### src/rtl/uart_tx_pkg.sv
// uart_tx_pkg: shared types and constants for the UART transmitter.
// Holds the frame FSM state encoding, line levels and parity-type encodings.
// Imported by uart_tx_serializer and uart_tx_top.
package uart_tx_pkg;

  typedef enum logic [2:0] {
    IDLE   = 3'd0,
    START  = 3'd1,
    DATA   = 3'd2,
    PARITY = 3'd3,
    STOP   = 3'd4
  } tx_state_t;

  localparam logic START_BIT  = 1'b0;
  localparam logic STOP_BIT   = 1'b1;
  localparam logic IDLE_LEVEL = 1'b1;

  localparam logic PAR_EVEN = 1'b0;
  localparam logic PAR_ODD  = 1'b1;

  // Parity bit for a frame given the XOR-reduction of its payload.
  function automatic logic parity_bit(input logic data_xor, input logic par_typ);
    return data_xor ^ (par_typ == PAR_ODD);
  endfunction

endpackage

### src/rtl/uart_tx_serializer.sv
// uart_tx_serializer: payload shift register and bit counter.
// Latency: load/shift take effect on the next CLK edge; o_bit0 is the bit
// currently on the line while in DATA, o_bit1 the one after the next shift.
module uart_tx_serializer
  import uart_tx_pkg::*;
#(
  parameter int DATA_WIDTH = 8
) (
  input  logic                  i_clk,
  input  logic                  i_rst,
  input  logic                  i_load,
  input  logic [DATA_WIDTH-1:0] i_data,
  input  logic                  i_shift,
  output logic                  o_bit0,
  output logic                  o_bit1,
  output logic                  o_done
);

  localparam int CNT_W = (DATA_WIDTH > 1) ? $clog2(DATA_WIDTH) : 1;
  localparam logic [CNT_W-1:0] LAST_IDX = CNT_W'(DATA_WIDTH - 1);

  logic [DATA_WIDTH-1:0] r_shift_reg;
  logic [CNT_W-1:0]      r_bit_cnt;

  // Load clears the counter; each shift advances to the next payload bit.
  always_ff @(posedge i_clk or posedge i_rst) begin
    if (i_rst) begin
      r_shift_reg <= '0;
      r_bit_cnt   <= '0;
    end else if (i_load) begin
      r_shift_reg <= i_data;
      r_bit_cnt   <= '0;
    end else if (i_shift) begin
      r_shift_reg <= r_shift_reg >> 1;
      r_bit_cnt   <= r_bit_cnt + 1'b1;
    end
  end

  assign o_bit0 = r_shift_reg[0];
  assign o_bit1 = r_shift_reg[1];
  assign o_done = (r_bit_cnt == LAST_IDX);

endmodule

### src/rtl/uart_tx_top.sv
// uart_tx_top: UART transmitter, start + DATA_WIDTH bits LSB first + optional parity + stop.
// Latency: byte accepted in cycle n drives the start bit in cycle n+1; one bit per CLK.
// Backpressure: DATA_VALID while busy is dropped unless UART_TX_HOLD_BUF_EN adds a one-entry holding buffer.
module uart_tx_top
  import uart_tx_pkg::*;
#(
  parameter int DATA_WIDTH = 8
) (
  input  logic                  CLK,
  input  logic                  RST,
  input  logic [DATA_WIDTH-1:0] P_DATA,
  input  logic                  DATA_VALID,
  input  logic                  PAR_EN,
  input  logic                  PAR_TYP,
  output logic                  TX_OUT,
  output logic                  Busy,
  output logic                  HOLD_FULL
);

  tx_state_t             r_state;
  tx_state_t             w_state_nxt;
  logic                  r_tx;
  logic                  r_busy;
  logic                  r_par_en;
  logic                  r_par_bit;
  logic                  w_tx_nxt;
  logic                  w_busy_nxt;
  logic                  w_load;
  logic [DATA_WIDTH-1:0] w_load_data;
  logic                  w_load_en;
  logic                  w_load_typ;
  logic                  w_hold_pending;
  logic                  w_shift;
  logic                  w_bit0;
  logic                  w_bit1;
  logic                  w_done;

`ifdef UART_TX_HOLD_BUF_EN
  logic                  r_hold_vld;
  logic [DATA_WIDTH-1:0] r_hold_data;
  logic                  r_hold_en;
  logic                  r_hold_typ;
  logic                  w_drain;
  logic                  w_capture;

  // A held frame is launched from STOP (back-to-back) or from IDLE if it
  // was captured during the final stop-bit cycle.
  assign w_drain   = r_hold_vld && ((r_state == STOP) || (r_state == IDLE));
  assign w_capture = DATA_VALID && (r_busy || w_drain) && (!r_hold_vld || w_drain);

  assign w_load      = w_drain || ((r_state == IDLE) && DATA_VALID);
  assign w_load_data = w_drain ? r_hold_data : P_DATA;
  assign w_load_en   = w_drain ? r_hold_en   : PAR_EN;
  assign w_load_typ  = w_drain ? r_hold_typ  : PAR_TYP;
  assign w_hold_pending = r_hold_vld;
  assign HOLD_FULL      = r_hold_vld;

  // Holding buffer: capture while busy, free again when its frame is loaded.
  always_ff @(posedge CLK or posedge RST) begin
    if (RST) begin
      r_hold_vld  <= 1'b0;
      r_hold_data <= '0;
      r_hold_en   <= 1'b0;
      r_hold_typ  <= 1'b0;
    end else if (w_capture) begin
      r_hold_vld  <= 1'b1;
      r_hold_data <= P_DATA;
      r_hold_en   <= PAR_EN;
      r_hold_typ  <= PAR_TYP;
    end else if (w_drain) begin
      r_hold_vld  <= 1'b0;
    end
  end
`else
  assign w_load         = (r_state == IDLE) && DATA_VALID;
  assign w_load_data    = P_DATA;
  assign w_load_en      = PAR_EN;
  assign w_load_typ     = PAR_TYP;
  assign w_hold_pending = 1'b0;
  assign HOLD_FULL      = 1'b0;
`endif

  // Payload only advances between data bits; the first bit is shown straight from START.
  assign w_shift = (r_state == DATA) && !w_done;

  uart_tx_serializer #(
    .DATA_WIDTH (DATA_WIDTH)
  ) u_serializer (
    .i_clk   (CLK),
    .i_rst   (RST),
    .i_load  (w_load),
    .i_data  (w_load_data),
    .i_shift (w_shift),
    .o_bit0  (w_bit0),
    .o_bit1  (w_bit1),
    .o_done  (w_done)
  );

  // Latch per-frame parity settings so mid-frame input changes are ignored.
  always_ff @(posedge CLK or posedge RST) begin
    if (RST) begin
      r_par_en  <= 1'b0;
      r_par_bit <= 1'b0;
    end else if (w_load) begin
      r_par_en  <= w_load_en;
      r_par_bit <= parity_bit(^w_load_data, w_load_typ);
    end
  end

  // State register.
  always_ff @(posedge CLK or posedge RST) begin
    if (RST) begin
      r_state <= IDLE;
    end else begin
      r_state <= w_state_nxt;
    end
  end

  // Next-state logic: frame sequencing.
  always_comb begin
    w_state_nxt = r_state;
    unique case (r_state)
      IDLE:    if (w_load) w_state_nxt = START;
      START:   w_state_nxt = DATA;
      DATA:    if (w_done) w_state_nxt = r_par_en ? PARITY : STOP;
      PARITY:  w_state_nxt = STOP;
      STOP:    w_state_nxt = w_hold_pending ? START : IDLE;
      default: w_state_nxt = IDLE;
    endcase
  end

  // Output logic: line level and busy for the state about to be entered,
  // so the registered outputs line up with the state they describe.
  always_comb begin
    w_tx_nxt   = IDLE_LEVEL;
    w_busy_nxt = 1'b1;
    unique case (w_state_nxt)
      IDLE: begin
        w_tx_nxt   = IDLE_LEVEL;
        w_busy_nxt = 1'b0;
      end
      START:   w_tx_nxt = START_BIT;
      DATA:    w_tx_nxt = (r_state == START) ? w_bit0 : w_bit1;
      PARITY:  w_tx_nxt = r_par_bit;
      STOP:    w_tx_nxt = STOP_BIT;
      default: begin
        w_tx_nxt   = IDLE_LEVEL;
        w_busy_nxt = 1'b0;
      end
    endcase
  end

  // Registered serial line and busy flag.
  always_ff @(posedge CLK or posedge RST) begin
    if (RST) begin
      r_tx   <= IDLE_LEVEL;
      r_busy <= 1'b0;
    end else begin
      r_tx   <= w_tx_nxt;
      r_busy <= w_busy_nxt;
    end
  end

  assign TX_OUT = r_tx;
  assign Busy   = r_busy;

endmodule

### config.mk
export PLATFORM = asap7
export DESIGN_NAME = uart_tx_top
export DESIGN_NICKNAME = d
export VERILOG_FILES = /design/src/rtl/uart_tx_pkg.sv /design/src/rtl/uart_tx_serializer.sv /design/src/rtl/uart_tx_top.sv
export SDC_FILE = /design/constraint.sdc
export NUM_CORES = 1
export LEC_CHECK = 0
export BUFFER_PORTS_ARGS = -buffer_cell BUFx3_ASAP7_75t_R
export CAP_MARGIN = 25
export CORE_MARGIN = 1
export CORE_UTILIZATION = 56
export CORNER = BC
export CTS_CLUSTER_SIZE = 28
export DETAILED_ROUTE_END_ITERATION = 12
export GPL_TIMING_DRIVEN = 0
export PLACE_DENSITY = 0.79
export REMOVE_ABC_BUFFERS = 1
export SLEW_MARGIN = 0
export SYNTH_ARGS = -nofsm -noshare
export SYNTH_HDL_FRONTEND = slang
export SYNTH_HIERARCHICAL = 1
export SYNTH_MINIMUM_KEEP_SIZE = 0
export SYNTH_SLANG_ARGS = --single-unit
### constraint.sdc
# times in ps, capacitances in fF
create_clock -name CLK -period 220 [get_ports CLK]
set_input_delay 44 -clock CLK [delete_from_list [all_inputs] [get_ports CLK]]
set_output_delay 44 -clock CLK [all_outputs]
set_load 5 [all_outputs]
### asap7_excerpts/config.mk
# Some lines of asap7/config.mk
# The design's config.mk overrides what is set with ?=.
export DONT_USE_CELLS          = *x1p*_ASAP7* *xp*_ASAP7*
export DONT_USE_CELLS          += SDF* ICG*
export PLACE_DENSITY ?= 0.60
export MIN_ROUTING_LAYER       ?= M2
export MIN_CLK_ROUTING_LAYER   ?= M4
export MAX_ROUTING_LAYER       ?= M7
### asap7_excerpts/tech.lef
# Some lines of asap7/lef/asap7_tech_1x_201209.lef
LAYER M2
  TYPE ROUTING ;
  DIRECTION HORIZONTAL ;
  WIDTH 0.018 ;
  PITCH 0.045 0.036 ;
END M2
LAYER M3
  TYPE ROUTING ;
  DIRECTION VERTICAL ;
  PITCH 0.036 ;
  WIDTH 0.018 ;
END M3
LAYER M4
  TYPE ROUTING ;
  DIRECTION HORIZONTAL ;
  PITCH 0.048 ;
  WIDTH 0.024 ;
END M4
LAYER M5
  TYPE ROUTING ;
  DIRECTION VERTICAL ;
  PITCH 0.048 ;
  WIDTH 0.024 ;
END M5
LAYER M6
  TYPE ROUTING ;
  DIRECTION HORIZONTAL ;
  PITCH 0.064 ;
  WIDTH 0.032 ;
END M6
LAYER M7
  TYPE ROUTING ;
  DIRECTION VERTICAL ;
  PITCH 0.064 ;
  WIDTH 0.032 ;
  TYPE ROUTING ;
  DIRECTION VERTICAL ;
END M7
# Some lines of asap7/lef/asap7sc7p5t_28_R_1x_220121a.lef
SITE asap7sc7p5t
  CLASS CORE ;
  SIZE 0.054 BY 0.270 ;
END asap7sc7p5t
### asap7_excerpts/setRC.tcl
# Some lines of asap7/setRC.tcl
# kohm/um and fF/um, for estimates until the routed wires are extracted.
set_layer_rc -layer M2 -resistance 4.62311E-02 -capacitance 1.84542E-01
set_layer_rc -layer M3 -resistance 3.63251E-02 -capacitance 1.53955E-01
set_layer_rc -layer M4 -resistance 2.03083E-02 -capacitance 1.89434E-01
set_layer_rc -layer M5 -resistance 1.93005E-02 -capacitance 1.71593E-01
set_layer_rc -layer M6 -resistance 1.18619E-02 -capacitance 1.76146E-01
set_layer_rc -layer M7 -resistance 1.25311E-02 -capacitance 1.47030E-01
set_wire_rc -signal -resistance 3.23151E-02 -capacitance 1.73323E-01
set_wire_rc -clock -resistance 5.13971E-02 -capacitance 1.44549E-01
### asap7_excerpts/cells.lib
/* An excerpt, not the whole library; the values are those that the flow read. It holds, for a
   selection of cell families, the type with the most instances after synthesis (run 1). It also
   covers part of the worst setup path after synthesis (run 1). Some of that path's arcs have their
   delay table, with only the index points near the path's slews and loads. All files have the units
   and conditions of the first. Everything else is left out. */
/* asap7/lib/NLDM/asap7sc7p5t_AO_RVT_FF_nldm_211120.lib.gz */
library (asap7sc7p5t_AO_RVT_FF_nldm_211120) {
  delay_model : table_lookup;
  capacitive_load_unit (1,ff);
  leakage_power_unit : "1pW";
  time_unit : "1ps";
  voltage_unit : "1V";
  nom_temperature : 0;
  nom_voltage : 0.77;
  operating_conditions (PVT_0P77V_0C) {
    process : 1;
    temperature : 0;
    voltage : 0.77;
  }
  lu_table_template (delay_template_7x7_x1) {
    variable_1 : input_net_transition;
    variable_2 : total_output_net_capacitance;
  }
  cell (AO21x1_ASAP7_75t_R) {
    area : 0.08748;
    leakage_power () {
      value : 82.0151;
    }
    pin (Y) {
      direction : output;
      function : "(A1 * A2) + (B)";
      max_capacitance : 46.08;
    }
    pin (A1) {
      direction : input;
      capacitance : 0.620008;
    }
    pin (A2) {
      direction : input;
      capacitance : 0.634173;
    }
    pin (B) {
      direction : input;
      capacitance : 0.634463;
    }
  }
  cell (AOI21x1_ASAP7_75t_R) {
    area : 0.11664;
    pin (Y) {
      direction : output;
      function : "(!A1 * !B) + (!A2 * !B)";
      max_capacitance : 23.04;
      timing () {
        related_pin : "A2";
        timing_sense : negative_unate;
        timing_type : combinational;
        cell_rise (delay_template_7x7_x1) {
          index_1 ("10, 20, 40");
          index_2 ("0.36, 0.72");
          values ( \
            "7.76555, 8.77546", \
            "9.39493, 10.5845", \
            "11.7534, 13.1869" \
          );
        }
      }
    }
    pin (A1) {
      direction : input;
      capacitance : 1.23979;
    }
    pin (A2) {
      direction : input;
      capacitance : 1.08977;
    }
    pin (B) {
      direction : input;
      capacitance : 1.24162;
    }
  }
}
/* asap7/lib/NLDM/asap7sc7p5t_INVBUF_RVT_FF_nldm_220122.lib.gz */
library (asap7sc7p5t_INVBUF_RVT_FF_nldm_211120) {
  lu_table_template (delay_template_7x7_x1) {
    variable_1 : input_net_transition;
    variable_2 : total_output_net_capacitance;
  }
  cell (BUFx6f_ASAP7_75t_R) {
    area : 0.1458;
    pin (Y) {
      direction : output;
      function : "A";
      max_capacitance : 184.32;
      timing () {
        related_pin : "A";
        timing_sense : positive_unate;
        timing_type : combinational;
        cell_fall (delay_template_7x7_x1) {
          index_1 ("5, 10, 20");
          index_2 ("2.88, 5.76");
          values ( \
            "11.6621, 13.293", \
            "13.3651, 14.9841", \
            "16.4406, 18.0847" \
          );
        }
      }
    }
    pin (A) {
      direction : input;
      capacitance : 1.33316;
    }
  }
  cell (INVx1_ASAP7_75t_R) {
    area : 0.04374;
    leakage_power () {
      value : 32.6162;
    }
    pin (Y) {
      direction : output;
      function : "!A";
      max_capacitance : 46.08;
      timing () {
        related_pin : "A";
        timing_sense : negative_unate;
        timing_type : combinational;
        cell_fall (delay_template_7x7_x1) {
          index_1 ("10, 20");
          index_2 ("0.72, 1.44");
          values ( \
            "5.91043, 7.93671", \
            "7.4414, 10.1602" \
          );
        }
      }
    }
    pin (A) {
      direction : input;
      capacitance : 0.683716;
    }
  }
}
/* asap7/lib/NLDM/asap7sc7p5t_OA_RVT_FF_nldm_211120.lib.gz */
library (asap7sc7p5t_OA_RVT_FF_nldm_211120) {
  lu_table_template (delay_template_7x7_x1) {
    variable_1 : input_net_transition;
    variable_2 : total_output_net_capacitance;
  }
  cell (OA21x2_ASAP7_75t_R) {
    area : 0.10206;
    pin (Y) {
      direction : output;
      function : "(A1 * B) + (A2 * B)";
      max_capacitance : 92.16;
      timing () {
        related_pin : "A1";
        timing_sense : positive_unate;
        timing_type : combinational;
        cell_fall (delay_template_7x7_x1) {
          index_1 ("5, 10");
          index_2 ("1.44, 2.88, 5.76");
          values ( \
            "16.9888, 19.4744, 23.5925", \
            "18.0556, 20.5361, 24.6566" \
          );
        }
      }
    }
    pin (A1) {
      direction : input;
      capacitance : 0.618357;
    }
    pin (A2) {
      direction : input;
      capacitance : 0.64849;
    }
    pin (B) {
      direction : input;
      capacitance : 0.636321;
    }
  }
}
/* asap7/lib/NLDM/asap7sc7p5t_SIMPLE_RVT_FF_nldm_211120.lib.gz */
library (asap7sc7p5t_SIMPLE_RVT_FF_nldm_250407) {
  lu_table_template (delay_template_7x7) {
    variable_1 : input_net_transition;
    variable_2 : total_output_net_capacitance;
  }
  cell (OR3x1_ASAP7_75t_R) {
    area : 0.08748;
    pin (Y) {
      direction : output;
      function : "(A) + (B) + (C)";
      max_capacitance : 46.08;
      timing () {
        related_pin : "A";
        timing_sense : positive_unate;
        timing_type : combinational;
        cell_fall (delay_template_7x7) {
          index_1 ("10, 20, 40, 80");
          index_2 ("0.72, 1.44");
          values ( \
            "19.2306, 21.7854", \
            "22.079, 24.6317", \
            "26.5332, 29.1725", \
            "33.1559, 35.8486" \
          );
        }
      }
    }
    pin (A) {
      direction : input;
      capacitance : 0.653695;
    }
    pin (B) {
      direction : input;
      capacitance : 0.613187;
    }
    pin (C) {
      direction : input;
      capacitance : 0.646268;
    }
  }
}
/* asap7/lib/NLDM/asap7sc7p5t_SEQ_RVT_FF_nldm_220123.lib */
library (asap7sc7p5t_SEQ_RVT_FF_nldm_220123) {
  lu_table_template (delay_template_7x7) {
    variable_1 : input_net_transition;
    variable_2 : total_output_net_capacitance;
  }
  cell (DFFASRHQNx1_ASAP7_75t_R) {
    area : 0.37908;
    leakage_power () {
      value : 190.671;
    }
    pin (QN) {
      direction : output;
      function : "IQN";
      max_capacitance : 46.08;
      timing () {
        related_pin : "CLK";
        timing_sense : non_unate;
        timing_type : rising_edge;
        cell_fall (delay_template_7x7) {
          index_1 ("5, 10, 20");
          index_2 ("1.44, 2.88, 5.76, 11.52");
          values ( \
            "40.4407, 46.7566, 56.3899, 71.9257", \
            "41.9779, 48.2945, 57.9249, 73.4601", \
            "44.7739, 51.0991, 60.73, 76.2625" \
          );
        }
      }
    }
    pin (CLK) {
      direction : input;
      capacitance : 0.503152;
    }
    pin (D) {
      direction : input;
      capacitance : 0.623429;
    }
    pin (RESETN) {
      direction : input;
      capacitance : 0.802909;
    }
    pin (SETN) {
      direction : input;
      capacitance : 1.16446;
    }
    ff (IQN,IQNN) {
      clear : "!SETN";
      clocked_on : "CLK";
      next_state : "!D";
      preset : "!RESETN";
    }
  }
}
## The excerpt's cells in the synthesized netlist (run 1)

Cells by type:

| cell | number | total area (µm²) |
|---|---|---|
| INVx1 | 23 | 1.006 |
| DFFASRHQNx1 | 18 | 6.823 |
| AO21x1 | 11 | 0.962 |
| OR3x1 | 5 | 0.437 |
| BUFx6f | 2 | 0.292 |
| AOI21x1 | 2 | 0.233 |
| OA21x2 | 2 | 0.204 |
| other types (18) | 48 | 5.278 |
| total | 111 | 15.236 |

## Cell delays on the worst setup path before layout (run 1)

Ideal clock, no wire load.

| start of the path | value |
|---|---|
| path type | flip-flop to flip-flop |
| clock arrival at the launching flip-flop | 0.0 ps |

Arcs:

| cell | arc | edge in and out | slew at the input (ps) | fanout | load capacitance (fF) | cell delay (ps) | arrival at the output (ps) |
|---|---|---|---|---|---|---|---|
| DFFASRHQNx1 | CLK -> QN | rise -> fall | 0.0 | 4 | 3.07 | 45.9 | 45.9 |
| OR3x1 | A -> Y | fall -> fall | 27.8 | 1 | 0.68 | 23.7 | 69.5 |
| INVx1 | A -> Y | fall -> rise | 8.7 | 3 | 1.92 | 9.6 | 79.2 |
| INVx1 | A -> Y | rise -> fall | 13.7 | 2 | 1.22 | 8.1 | 87.2 |
| OA211x2 | A2 -> Y | fall -> fall | 9.5 | 1 | 0.62 | 21.8 | 109.1 |
| OA21x2 | A1 -> Y | fall -> fall | 9.2 | 1 | 1.33 | 17.7 | 126.8 |
| BUFx6f | A -> Y | fall -> fall | 7.8 | 4 | 2.76 | 12.6 | 139.3 |
| OA211x2 | C -> Y | fall -> fall | 5.7 | 1 | 1.09 | 26.7 | 166.0 |
| AOI21x1 | A2 -> Y | fall -> rise | 10.4 | 1 | 0.62 | 8.6 | 174.6 |

| end of the path | value |
|---|---|
| arrival time | 174.6 ps |
| required time | 205.0 ps |
| setup slack | 30.4 ps |

==> results.md, run 1 <==
- Status: finished, final reports clean
- Cell breakdown of the critical path: NAND2x1 -> NOR2x2 -> INVx2 -> AND5x1 -> AO21x2
- PD cells: 36,400 mW/mm^2
- Max Clock Skew: 2.35 ps
- Compound-Gate Fraction of Synth Area: 17.6%
- Setup Viol. Count Final: 0
- Top cell family by delay on the critical path: simple AND/OR/NAND/NOR gates
- Clock buffer depth: 2
- H-tree levels: 1
- Commonest non-fill, non-tap cell in the layout: INVx1
- Routed len/inst: 1.22 um
- Post-synthesis simple-gate area fraction: 15.2%
- Gate Count Post-Synth: 111
- M3 GRT Util: 11.1%
- Fill cells: 147
- Pin slew with the least headroom to its limit: 70.7 ps
- Worst EP required: 242 ps
- Worst Setup End Kind: flop
- RSZ-0062 raised after global routing: false
- Setup Crit Path Kind: reg -> reg
- Instance count on the critical path: 5
- DIE AREA: 52.1 um^2
- CTS sink cnt: 18
- Worst R2R End: u_serializer/r_bit_cnt[2]
- Synth top area cells: DFFASRHQNx1, OA211x2, INVx1
- Max FFs per register: 8
- Area share of fa/ha/maj cells after synthesis: 0%
- Crit Path Max Fanout: 15
- N_diodes: 0
- Ys async rst share: 100%
- Antenna Nets Post-Route: 0
- Final Hold Vio Count: 0
- Share of layout cells above drive strength 1: 30.9%
- Worst path bufs/invs: 1
- Area Growth Syn to Fin: 17.0%
- DR vias: 962
- Post-route minimum period: 200 ps
- Period utilisation layout: 91.0%
- M4 usage: 2.13%
- Slew Viols, Final: 0
- Largest family of logic cells by synthesized area: compound AO/OA/AOI/OAI gates
- Reg2Reg Launch Point: r_state[1]
- Clock-pin slew on the worst setup and hold paths: 22 ps
- Via-to-Cell Ratio: 5.44
- I/O Buffers: 14
- Most frequent cells in the layout: INVx1, DFFASRHQNx1, TIEHIx1, BUFx3, AO21x1
- # IOs: 16
- Worst Path Arrival: 222 ps
- Cell taking the most area after synthesis: DFFASRHQNx1
- Net count, final: 154
- Die width: 7.22 um
- Die H: 7.22 um
- Num CTS Buffers: 3
- 1st-pass router iterations: 2
- GRT busiest layer: M2
- Synth cell types: 25
- End of the critical path: u_serializer/r_bit_cnt[2]
- Max-cap viol count: 0
- Final wirelength: 216 um
- Worst VDD drop: 15.2 mV
- Relative slew slack: 77.9%
- Synth Flop Type: DFFASRHQNx1
- Leakage: 8.45 nW
- CTS root buffer: BUFx2
- M2 usage: 12.2%
- Core area: 26.6 um^2
- Seq/Total Area, Yosys: 44.8%
- RD Place Congestion: 0.483
- Vias in the first global route: 962
- R2R setup slack: 20 ps
- Worst R2R Path Depth: 5
- Area fraction of the dominant cell type after synthesis: 44.8%
- Crit path from: r_state[1]
- DRC: 0
- TritonCTS clock tree: done
- Synthesized area: 15.2 um^2
- Crit-path max cell delay: 60 ps
- XOR/XNOR Fraction of Synth Area: 9.67%
- Starting Density: 57.3%
- Largest net degree at the start of global routing: 19
- Post-DP HPWL: 171 um
- First-pass GRT wire length: 375 um
- Row cnt: 19
- Fin worst setup slack: 19.9 ps
- # Post-CTS Setup Buffers: 0
- Critical path launch point type: flop
- Overall routing resource usage: 5.63%
- Latest clock arrival within the worst-skew pair: 32 ps
- DP Worst Slack: -4.09 ps
- Min-delay worst type: in -> async
- Total Power: 0.649 mW
- Syn Area/Cell: 0.137 um^2
- CP max-delay cell: DFFASRHQNx1
- FMAX: 5.00 GHz
- Yosys warnings: 33
- FF+latch count, synth: 18
- DRT iter0 DRCs: 5
- GRT overflow: 0
[power by group]
group,switching [mW],internal (mW),total (mW)
Sequential,0.0474,0.205,0.252
Combinational,0.163,0.179,0.342
Clock,0.0357,0.0187,0.0544
[layout make-up]
type | count | area [um^2] | area share (%)
Clock buffer | 3 | 0.219 | 1.23
Tap cell | 38 | 1.11 | 6.21
Multi-Input combinational cell | 61 | 6.53 | 36.6
Tie cell | 19 | 0.831 | 4.66
Sequential cell | 18 | 6.82 | 38.3
Timing Repair Buffer | 14 | 1.22 | 6.87
Inverter | 24 | 1.09 | 6.13
[stage by stage]
| stage | hold slack (ps) | TNS, ps | instances | area [um^2] | utilization, % |
|---|---|---|---|---|---|
| final | 15.7 | 0 | 177 | 17.8 | 67.1 |
| after global routing | 16.5 | 0 | 177 | 17.8 | 67.1 |
| after CTS | 16.4 | 0 | 177 | 17.8 | 66.8 |
| after detailed placement | 52.4 | -4.09 | 174 | 17.5 | 65.9 |
| after global placement | 52.1 | -1.35 | 174 | 17.5 | 65.9 |
| after floorplan | 41.4 | 0 | 122 | 15.2 | - |
[worst min path at each step]
stage / start / to / slack (ps) / cells past startpoint
detailed placement: RST / r_par_bit / 52 / 2
global placement: r_state[2] / r_state[2] / 52 / 1
CTS: RST / r_par_bit / 16 / 2
global route: RST / r_par_bit / 17 / 2
finish: RST / r_par_bit / 16 / 2
floorplan: RST / Busy / 41 / 1
[routing by layer]
layer	share of wire, %	wire, um
M7	0	0
M6	0	0
M5	3.7	8
M4	7.9	17
M3	50	109
M2	38	81
[timing repair]
| item | 4_1_cts | 5_1_grt |
|---|---|---|
| endpoints found under the hold margin | 0 | 0 |
| endpoints found under the setup margin | 1 | 2 |
| hold buffers | 0 | 0 |
| gates resized for setup | 1 | 2 |
[Yosys cell counts (all sizes together) (3+ instances only)]
cell       instances
NAND2             10
NOR2               4
AND3               3
DFFASRHQN         18
OR3                6
XNOR2              7
BUF                5
OA211              9
INV               24
AO21              12
[kinds of logic (layout without fill, tap and decap cells)]
kind of cell	Yosys count	in the layout
buffers and inverters	29	41
AOI/OAI and AO/OA	26	26
and+or+nand+nor	26	26
DFF	18	18
xor gates and xnor gates	9	9
other	3	19
No activity file was read; power rests on OpenSTA's default activity.
==> inputs of run 2 (changes only) <==
REMOVE_ABC_BUFFERS = unset   (was 1)
==> run 2 against run 1 <==
Sequential power about the same. Clock-buffer cell count up 1. Clock power up 41%. Global-route usage grew 0.69 points. Worst hold slack better by 0.77 ps. Die area unchanged. Utilization up 3.1 points. Critical path type unchanged. Highest routed layer unchanged.
==> results.md, run 2 (synthesis results as in run 1) <==
- Status: finished, final reports clean (unchanged)
- Core area: 26.6 um^2 (unchanged)
- Share of layout cells above drive strength 1: 31.7% (was 30.9%)
- Final instance area: 18.7 um^2 (was 17.8 um^2)
- Max-cap viol count: 0 (unchanged)
- Starting Density: 57.3% (unchanged)
- Crit Path Max Fanout: 4 (was 15)
- Psw: 0.254 mW (was 0.246 mW)
- Max Clock Skew: 2.21 ps (was 2.35 ps)
- Overall routing resource usage: 6.32% (was 5.63%)
- Via-to-Cell Ratio: 5.36 (was 5.44)
- DIE AREA: 52.1 um^2 (unchanged)
- Post-route minimum period: 202 ps (was 200 ps)
- R2R setup slack: 18 ps (was 20 ps)
- CP max-delay cell: DFFASRHQNx1 (unchanged)
- Num CTS Buffers: 3 (unchanged)
- I/O Buffers: 14 (unchanged)
- Vias in the first global route: 983 (was 962)
- Most frequent cells in the layout: INVx1, DFFASRHQNx1, TIEHIx1, BUFx3, AO21x1 (unchanged)
- Top cell family by delay on the critical path: compound AO/OA/AOI/OAI gates (was simple AND/OR/NAND/NOR gates)
- Commonest non-fill, non-tap cell in the layout: INVx1 (unchanged)
- 1st-pass router iterations: 2 (unchanged)
- Antenna Nets Post-Route: 0 (unchanged)
- Critical path launch point type: flop (unchanged)
- Worst Setup End Kind: flop (unchanged)
- Leakage: 9.21 nW (was 8.45 nW)
- DR vias: 981 (was 962)
- Slew Viols, Final: 0 (unchanged)
- Setup_tns: 0 ps (unchanged)
- Worst R2R End: TX_OUT (was u_serializer/r_bit_cnt[2])
- Min-delay worst type: in -> async (unchanged)
- Relative slew slack: 79.7% (was 77.9%)
- M4 wire length: 25 um (was 17 um)
- Utilization after layout: 70.2% (was 67.1%)
- Largest net degree at the start of global routing: 12 (was 19)
- Setup Viol. Count Final: 0 (unchanged)
- Worst R2R Path Depth: 8 (was 5)
- CTS root buffer: BUFx2 (unchanged)
- CTS sink cnt: 18 (unchanged)
- Die H: 7.22 um (unchanged)
- TritonCTS clock tree: done (unchanged)
- Cts hold-fix bufs: 0 (unchanged)
- Comb power frac: 54.0% (was 52.7%)
- Worst VDD drop: 14.7 mV (was 15.2 mV)
- Row cnt: 19 (unchanged)
- Sequential Power Share: 35.2% (was 38.9%)
- FMAX: 4.95 GHz (was 5.00 GHz)
- Routed len/inst: 1.25 um (was 1.22 um)
- Post-DP HPWL: 191 um (was 171 um)
- Net count, final: 159 (was 154)
- # IOs: 16 (unchanged)
- N_diodes: 0 (unchanged)
- # Post-CTS Setup Buffers: 0 (unchanged)
- H-tree levels: 1 (unchanged)
- Pint: 0.460 mW (was 0.403 mW)
- Switch share: 35.6% (was 38.0%)
- First-pass GRT wire length: 411 um (was 375 um)
- Reg2Reg Launch Point: u_serializer/r_bit_cnt[0] (was r_state[1])
- GRT overflow: 0 (unchanged)
- Final wirelength: 229 um (was 216 um)
- Worst path bufs/invs: 3 (was 1)
- Period utilisation layout: 91.7% (was 91.0%)
- Clock-pin slew on the worst setup and hold paths: 22 ps (about the same)
- M3 wire length: 115 um (was 109 um)
- Crit path from: u_serializer/r_bit_cnt[0] (was r_state[1])
- Latest clock arrival within the worst-skew pair: 33 ps (was 32 ps)
- Cell breakdown of the critical path: OR3x1 -> INVx1 -> INVx1 -> OA211x2 -> OA21x2 -> BUFx6f -> OA211x2 -> AOI21x1 (was NAND2x1 -> NOR2x2 -> INVx2 -> AND5x1 -> AO21x2)
- Worst Path Arrival: 223 ps (was 222 ps)
- Max FFs per register: 8 (unchanged)
- Setup Crit Path Kind: reg -> reg (unchanged)
- Pin slew with the least headroom to its limit: 65.0 ps (was 70.7 ps)
- DRT iter0 DRCs: 28 (was 5)
- DRC: 0 (unchanged)
- Final Hold Vio Count: 0 (unchanged)
- RSZ-0062 raised after global routing: false (unchanged)
- PD cells: 38,300 mW/mm^2 (was 36,400 mW/mm^2)
- Post-CTS sizing: 0 (was 1)
- RD Place Congestion: 0.486 (was 0.483)
- M2 wire length: 79 um (was 81 um)
- Worst EP required: 241 ps (was 242 ps)
- Crit-path max cell delay: 54 ps (was 60 ps)
- Fill cells: 155 (was 147)
- Placed inst area: 18.3 um^2 (was 17.5 um^2)
- Clock power share: 10.8% (was 8.4%)
- Area Growth Syn to Fin: 22.5% (was 17.0%)
- Clock buffer depth: 2 (unchanged)
- Die width: 7.22 um (unchanged)
## run 2: cell count changes in the layout (fill, tap and decap cells not counted)
| cell | before | now |
|---|---|---|
| BUFx4f | 0 | 1 |
| INVx1 | 21 | 23 |
| NOR2x1 | 3 | 4 |
| BUFx8 | 0 | 1 |
| NOR2x2 | 1 | 0 |
| INVx2 | 3 | 1 |
| BUFx2 | 3 | 4 |
| BUFx12f | 0 | 1 |
| BUFx6f | 0 | 2 |
## run 2: power groups by stage
stage                     clock [mW]  combinational [mW]  sequential [mW]
after floorplan                    0               0.345            0.250
after global placement             0               0.381            0.254
after detailed placement           0               0.386            0.255
after CTS                     0.0776               0.387            0.252
after global routing          0.0814               0.405            0.255
final                         0.0769               0.386            0.251
## run 2: how the worst max path moves through the flow
stage | cells after the start | to | slack, ps
after floorplan | 8 | TX_OUT | 30
after global placement | 8 | TX_OUT | 22
after detailed placement | 8 | TX_OUT | 22
after CTS | 8 | TX_OUT | 18
after global routing | 8 | TX_OUT | 12
final | 8 | TX_OUT | 18
## run 2: routing by layer
layer  global-route usage, %  share of wire (%)  vias to the layer above
M7                         0                  0                        -
M6                         0                  0                        0
M5                      3.02                3.9                        0
M4                      1.89                 11                       11
M3                      12.9                 50                       55
M2                      13.3                 34                      522
M1                         -                  -                      393
## run 2: through the flow
stage	power, mW	std cells	hold slack (ps)	setup slack, ps
3_5_place_dp	0.642	179	52.5	21.5
4_1_cts	0.717	183	16.6	17.8
6_report	0.714	183	16.4	18.2
3_3_place_gp	0.636	179	52.0	22.3
5_1_grt	0.741	183	15.4	12.5
2_1_floorplan	0.595	127	41.4	30.4
## run 2: cell type report
cell class	instances	area, um^2	area share [%]
flip-flops and latches	18	6.82	36.6
multi-input cells	61	6.47	34.7
repair buffers	14	1.22	6.56
well taps	38	1.11	5.94
inverters	24	1.06	5.70
tie cells	19	0.831	4.45
plain buffers	5	0.744	3.98
clock buffers	4	0.394	2.11
